## src/rtl/instr_fetch_unit.sv

```systemverilog
// Instruction fetch stage: PC register, loadable word-addressed imem, valid/ready output to the core.
// Latency: first instruction 1 cycle after rst release; 2 cycles after a redirect cycle.
// Backpressure: instr_valid && !out_ready holds every output and the PC bit-stable until accepted.
module instr_fetch_unit #(
   parameter int          IMEM_DEPTH = 64,
   parameter logic [31:0] RESET_PC   = 32'h0000_0000
) (
   input  logic        clk,
   input  logic        rst,
   input  logic        load_en,
   input  logic [31:0] load_addr,
   input  logic [31:0] load_data,
   input  logic        redirect_valid,
   input  logic [31:0] redirect_pc,
   input  logic        out_ready,
   output logic [31:0] instruction,
   output logic [31:0] instr_pc,
   output logic [31:0] pc_plus4,
   output logic        instr_valid,
   output logic        fault
);

   // Word index width into imem; byte span used for range checks so that the
   // low address bits take part in the compare without changing its result.
   localparam int          IDX_W      = (IMEM_DEPTH > 1) ? $clog2(IMEM_DEPTH) : 1;
   localparam logic [31:0] IMEM_BYTES = 32'(IMEM_DEPTH * 4);

   typedef enum logic [0:0] {
      S_FETCH = 1'b0,
      S_FAULT = 1'b1
   } state_t;

   // ------------------------------------------------------------------
   // State
   // ------------------------------------------------------------------
   logic [31:0] r_imem [IMEM_DEPTH];
   state_t      r_state;
   logic [31:0] r_pc;
   logic [31:0] r_instruction;
   logic [31:0] r_instr_pc;
   logic [31:0] r_pc_plus4;
   logic        r_instr_valid;

   // ------------------------------------------------------------------
   // Combinational helpers
   // ------------------------------------------------------------------
   state_t           w_state_nxt;
   logic             w_pc_aligned;
   logic             w_pc_in_range;
   logic             w_pc_legal;
   logic [IDX_W-1:0] w_pc_idx;
   logic [31:0]      w_pc_inc;
   logic             w_out_free;
   logic             w_advance;
   logic             w_fetch;
   logic             w_trap;
   logic             w_load_hit;
   logic [IDX_W-1:0] w_load_idx;
   logic [31:0]      w_pc_nxt;
   logic             w_instr_valid_nxt;

   // A PC is fetchable only if word aligned and inside imem.
   assign w_pc_aligned  = (r_pc[1:0] == 2'b00);
   assign w_pc_in_range = (r_pc < IMEM_BYTES);
   assign w_pc_legal    = w_pc_aligned && w_pc_in_range;
   assign w_pc_idx      = r_pc[IDX_W+1:2];
   assign w_pc_inc      = r_pc + 32'd4;

   // The output slot can take a new word when empty or being accepted now.
   // Redirect wins over both advance and stall.
   assign w_out_free = !r_instr_valid || out_ready;
   assign w_advance  = (r_state == S_FETCH) && !redirect_valid && w_out_free;
   assign w_fetch    = w_advance && w_pc_legal;
   assign w_trap     = w_advance && !w_pc_legal;

   // Loads beyond imem are dropped rather than aliased onto low words.
   assign w_load_hit = load_en && (load_addr < IMEM_BYTES);
   assign w_load_idx = load_addr[IDX_W+1:2];

   // Next-state logic: redirect always returns to FETCH, an illegal fetch parks in FAULT.
   always_comb begin
      w_state_nxt = r_state;
      if (redirect_valid) begin
         w_state_nxt = S_FETCH;
      end else if (w_trap) begin
         w_state_nxt = S_FAULT;
      end
   end

   // Next PC and valid flag; everything not named here holds its value.
   always_comb begin
      w_pc_nxt          = r_pc;
      w_instr_valid_nxt = r_instr_valid;
      if (redirect_valid) begin
         // In-flight word is dropped; the redirect target is fetched next cycle.
         w_pc_nxt          = redirect_pc;
         w_instr_valid_nxt = 1'b0;
      end else if (w_fetch) begin
         w_pc_nxt          = w_pc_inc;
         w_instr_valid_nxt = 1'b1;
      end else if (w_trap) begin
         // PC stays on the offending address so it is visible for debug.
         w_instr_valid_nxt = 1'b0;
      end
   end

   // State register with synchronous reset.
   always_ff @(posedge clk) begin
      if (rst) begin
         r_state <= S_FETCH;
      end else begin
         r_state <= w_state_nxt;
      end
   end

   // PC and valid registers.
   always_ff @(posedge clk) begin
      if (rst) begin
         r_pc          <= RESET_PC;
         r_instr_valid <= 1'b0;
      end else begin
         r_pc          <= w_pc_nxt;
         r_instr_valid <= w_instr_valid_nxt;
      end
   end

   // Output payload captured only on a legal fetch, so stalls keep it bit-stable.
   // The imem read sees the pre-edge contents, so a same-cycle load returns old data.
   always_ff @(posedge clk) begin
      if (rst) begin
         r_instruction <= 32'h0;
         r_instr_pc    <= 32'h0;
         r_pc_plus4    <= 32'h0;
      end else if (w_fetch) begin
         r_instruction <= r_imem[w_pc_idx];
         r_instr_pc    <= r_pc;
         r_pc_plus4    <= w_pc_inc;
      end
   end

   // Instruction memory write port; contents survive reset, but reset blocks writes.
   always_ff @(posedge clk) begin
      if (!rst && w_load_hit) begin
         r_imem[w_load_idx] <= load_data;
      end
   end

   // ------------------------------------------------------------------
   // Outputs
   // ------------------------------------------------------------------
   assign instruction = r_instruction;
   assign instr_pc    = r_instr_pc;
   assign pc_plus4    = r_pc_plus4;
   assign instr_valid = r_instr_valid;
   assign fault       = (r_state == S_FAULT);

endmodule

```

## config.mk

```make
export PLATFORM = asap7
export DESIGN_NAME = instr_fetch_unit
export DESIGN_NICKNAME = d
export VERILOG_FILES = /design/src/rtl/instr_fetch_unit.sv
export SDC_FILE = /design/constraint.sdc
export NUM_CORES = 2
export LEC_CHECK = 0
export ABC_AREA = 1
export BUFFER_PORTS_ARGS = -buffer_cell BUFx3_ASAP7_75t_R
export CAP_MARGIN = 20
export CORE_MARGIN = 1
export CORE_UTILIZATION = 35
export CORNER = BC
export DETAILED_ROUTE_END_ITERATION = 12
export PLACE_DENSITY = 0.54
export SKIP_CTS_REPAIR_TIMING = 1
export SLEW_MARGIN = 10
export SYNTH_ARGS = -nofsm -noshare
export SYNTH_HDL_FRONTEND = slang
export SYNTH_SLANG_ARGS = --single-unit
```

## constraint.sdc

```tcl
# times in ps, capacitances in fF
create_clock -name clk -period 550 [get_ports clk]
set_input_delay 55 -clock clk [delete_from_list [all_inputs] [get_ports clk]]
set_output_delay 55 -clock clk [all_outputs]
set_load 5 [all_outputs]
```

* Yosys cells after proc, flatten, opt, wreduce, memory -nomap -nowiden *
Memories as Yosys holds them, arrays and structs flattened. A register that Yosys moved wholly into a read port is not among the register bits.
Cells that the tools add are included.

word-level totals
  flip-flop bits (word level) = 98
  RAM bits = 2048
  input bits = 101
  output and inout port bits = 98
  memories = 1

cells by class
  add/subtract/negate cells = 1
  $lt $le $gt $ge = 2
  multiplexer cells = 6
  bitwise gates (word level) = 1
  reduce and logical (&&, ||, !) cells = 16

memories
  memory  words  width  read ports  clocked after memory_dff  write ports  line  text
  r_imem  64     32     1           1                         1            36    logic [31:0] r_imem [IMEM_DEPTH];

operator list
  operator                                             number
  < comparator 32 x 9 -> 1 bit, second input constant  2
  2-to-1 mux 32 bit                                    2
  adder 32 x 3 -> 32 bit, second input constant        1
  logical AND 1 bit                                    7
  zero test 1 bit                                      4
  2-to-1 mux 1 bit                                     4
  nonzero test 2 bit                                   2
  zero test 2 bit                                      1
  OR reduction 2 bit                                   1
  logical OR 1 bit                                     1
  NOT 1 bit                                            1

* Logic depth before layout (Yosys ltp) *
  word-level depth = 6
  depth in mapped cells = 13
  depth with buffers taken out = 10

* Worst setup path before layout *
No wires, ideal clock.

  kind = input -> register
  from = input port rst
  to = memory r_imem[6][10]
  library setup time = 15.3 ps
  arrival = 248.6 ps
  data required time = 534.7 ps
  slack = 286.1 ps
  stages on the path = 11
  buffers on the path = 4
  cell sequence = BUFx3 -> OR4x1 -> OR3x1 -> BUFx6f -> NOR2x2 -> BUFx6f -> NAND2x1 -> NOR2x1 -> BUFx6f -> NAND2x1 -> NAND2x1

on the way
  word-level cells in the longest chain between the ends = 4

ends and longest elaborated chain
  item                                    line  text
  start: declaration                      9     input logic rst,
  zero test 1 bit                         143   if (!rst && w_load_hit) begin
  logical AND 1 bit                       143
  2-to-1 mux 1 bit                        143
  2-to-1 mux 1 bit (implied by the code)  144   r_imem[w_load_idx] <= load_data;
  end: declaration                        36

Every way passes these cells.

* Worst setup path in the final report *
  from = register r_pc[2]
  to = register r_instruction[10] (netlist: instruction[10]), read port of r_imem

on the way
  word-level cells in the longest chain between the ends = 3

ends and longest elaborated chain
  item                          line  text
  start: declaration            38    logic [31:0] r_pc;
  start signal: assignment      122   r_pc <= w_pc_nxt;
  < comparator 32 x 9 -> 1 bit  64    assign w_pc_in_range = (r_pc < IMEM_BYTES);
  logical AND 1 bit             65    assign w_pc_legal = w_pc_aligned && w_pc_in_range;
  logical AND 1 bit             73    assign w_fetch = w_advance && w_pc_legal;
  end: declaration              39    logic [31:0] r_instruction;

Parallel ways exist; a longest one is shown, timed or not.
A chain may end at the register's enable or synchronous reset.

==> flow_summary.toml <==
[setup_path]
cp-start-kind = "register"
required_ps = 647
r2r-end = "instruction[10]"
critPathMaxFanout = 38
endpoint_kind = "register"
r2r_start = "r_pc[2]"
r2r_setup_slack_ps = 67
reg2regPathDepth = 9
critical_path_class = "register to register"
cp_data_arrival_time_ps = 580
worstSetupStartpoint = "r_pc[2]"

[grt]
overflow = 0
grt_pass1_wl_um = 67200
grt_max_degree = 124
grtUsageTotal_pct = 11.0
grt_pass1_vias = 97400

[clocking]
h-tree-depth = 3
cts.sinks = 2176
cts_root_buf = "BUFx16f"
clock_path_buffers = 4
clk_pin_slew_ps = 15
tritoncts = "done"
cts_made_buffers = 120
clkLatencyLatePin_ps = 111

[timing]
slew_headroom_pct = 1.12
fin_worst_skew_ps = 11.3
fin_crit_sh_pct = 87.9
fmax_ghz = 2.07
worstMarginPinSlew_ps = 316
rsz0062_at_grt = "no"
finalSetupViolCount = 0
layout_setup_ws_ps = 66.6
drv_slew = 0
finalWorstPathRequiredPeriod_ps = 483
tns_ps = 0
finalHoldViolations = 0

[placed_design]
io_buffers = 196
preCtsSetupSlack_ps = 103
place.gp.congestion = 0.583
hpwl_um = 31500
place_inst = 14400

[status]
status = "finished, final reports clean"

[synth]
synth-seq-cells = 2176
netlist_instances = 14200
synth_fp_nets = 14300
synth_cell_type_count = 32
syn_area_sq_um = 1690
async_flop_share_pct = 0
yosysSeqAreaShare_pct = 37.6
yosys_warnings = 1
ys.flop_type = "DFFHQNx1"
avgSynthCellArea_sq_um = 0.119

[drt]
drt_iter0_drc = 1671
drc = 0
route.vias.total = 116000
wl_um = 48900
first_pass_iters = 4
antenna_left = 0
detail_route.wl_per_cell_um = 3.30
viasPerCell = 7.87

[power]
p_comb_share_pct = 9.2
power.density_nw_per_um2 = 7390
switching_share_pct = 24.2
p_int_mw = 9.87
clkPwrFrac_pct = 45.0
pwr-share-seq_pct = 45.8
p_sw_mw = 3.15
total_leakage_power_nw = 1230
irDropWorstVdd_v = 0.00410

[layout]
regArea_sq_um = 635
final_cell_mix = "NAND2x1, DFFHQNx1, AO21x1, INVx1, AOI21x1"
fin_nets = 14000
antennaDiodeCount = 0
final.fill_count = 23300
area_growth_pct = 4.31
fin_cells = 14800
multi_input_area_sq_um = 906
final_common_cell = "NAND2x1"
drive_gt1_share_pct = 7.92

[floorplan]
die_y_um = 71.5
initial_core_util_pct = 35.1
num_io_pins = 199
fp.dieArea_sq_um = 5110
die_width_um = 71.5
core_area_sq_um = 4820
rows = 257

[hold_path]
holdPathStages = 4
worstHoldStart = "load_data[15]"
hp-class = "input port to register"
hold_path_end = "r_imem[18][15]"

[flow_run]
cap_violations = 0
cell usage after synthesis (all sizes together) (19+ instances only):
cell type  instances  area, sq um
AND2              74         6.47
AND3              67         5.86
AO21            1357          119
AOI21            734         85.6
AOI211            42         7.35
AOI22            314         45.8
BUF             1134         90.5
DFFHQN          2176          635
INV             1360         59.5
NAND2           5556          487
NOR2             575         50.4
NOR3              46         7.64
OA21              19         1.94
OAI21            705         82.2
OAI22             22         3.21
power by group through the flow:
stage	logic, mW	registers, mW	clock network, mW
after floorplan	0.896	6.17	0
after global placement	1.16	6.18	0
after detailed placement	1.16	6.18	0
after CTS	1.16	5.97	5.89
after global routing	1.24	5.95	6.06
final	1.20	5.97	5.86
metrics by stage:
step                      util (%)  hold slack [ps]  cell area [sq um]  power, mW
after CTS                     36.3            -63.5               1750       13.0
final                         36.6             6.70               1760       13.0
after global placement        34.8             41.4               1680       7.33
after global routing          36.6            0.160               1760       13.3
after floorplan                  -             39.1               1690       7.06
after detailed placement      34.9             40.9               1680       7.33
per-layer routing:
| metal | vias to the layer above | track usage (%) | routed length [um] |
|---|---|---|---|
| M7 | - | 0 | 7 |
| M5 | 10 | 1.39 | 873 |
| M2 | 67600 | 27.3 | 20500 |
| M6 | 2 | 0 | 4 |
| M3 | 5065 | 22.4 | 23800 |
| M4 | 376 | 2.10 | 3750 |
| M1 | 43400 | - | - |
cells by family after synthesis:
group	Yosys count	share of synthesized area, %
buf+inv	2494	8.88
compound gates	3195	20.4
flops	2176	37.6
simple gates	6333	33.1
xor+xnor	6	0.0570
how the worst max path moves through the flow:
stage	endpoint	slack (ps)
after floorplan	r_imem[6][10]	286
after global placement	r_imem[27][26]	97
after detailed placement	instruction[10]	103
after CTS	instruction[10]	98
after global routing	instruction[3]	64
final	instruction[10]	67
sequential cells by signal, summed over array words and instances (netlist names):
name,cells
fault,1
instr_pc,32
instr_valid,1
instruction,32
pc_plus4,30
r_imem,2048
r_pc,32
final cells by class:
type / count / area share (%)
Clock buffer: 199 / 3.73
Clock inverter: 19 / 0.125
Inverter: 1360 / 3.39
Multi-Input combinational cell: 9534 / 51.4
Sequential cell: 2176 / 36.0
Tap cell: 773 / 1.28
Timing Repair Buffer: 747 / 4.02
worst max-delay path, stage by stage (launching register included):
cell      delay, ps
DFFHQNx3         72
INVx6            56
NOR2x2           85
BUFx6f           43
AOI22x1          29
AOI21x1          13
NOR2x1           19
NAND2x1          15
NAND2x1          30
AOI21x1          13
No activity file was read; power rests on OpenSTA's default activity.
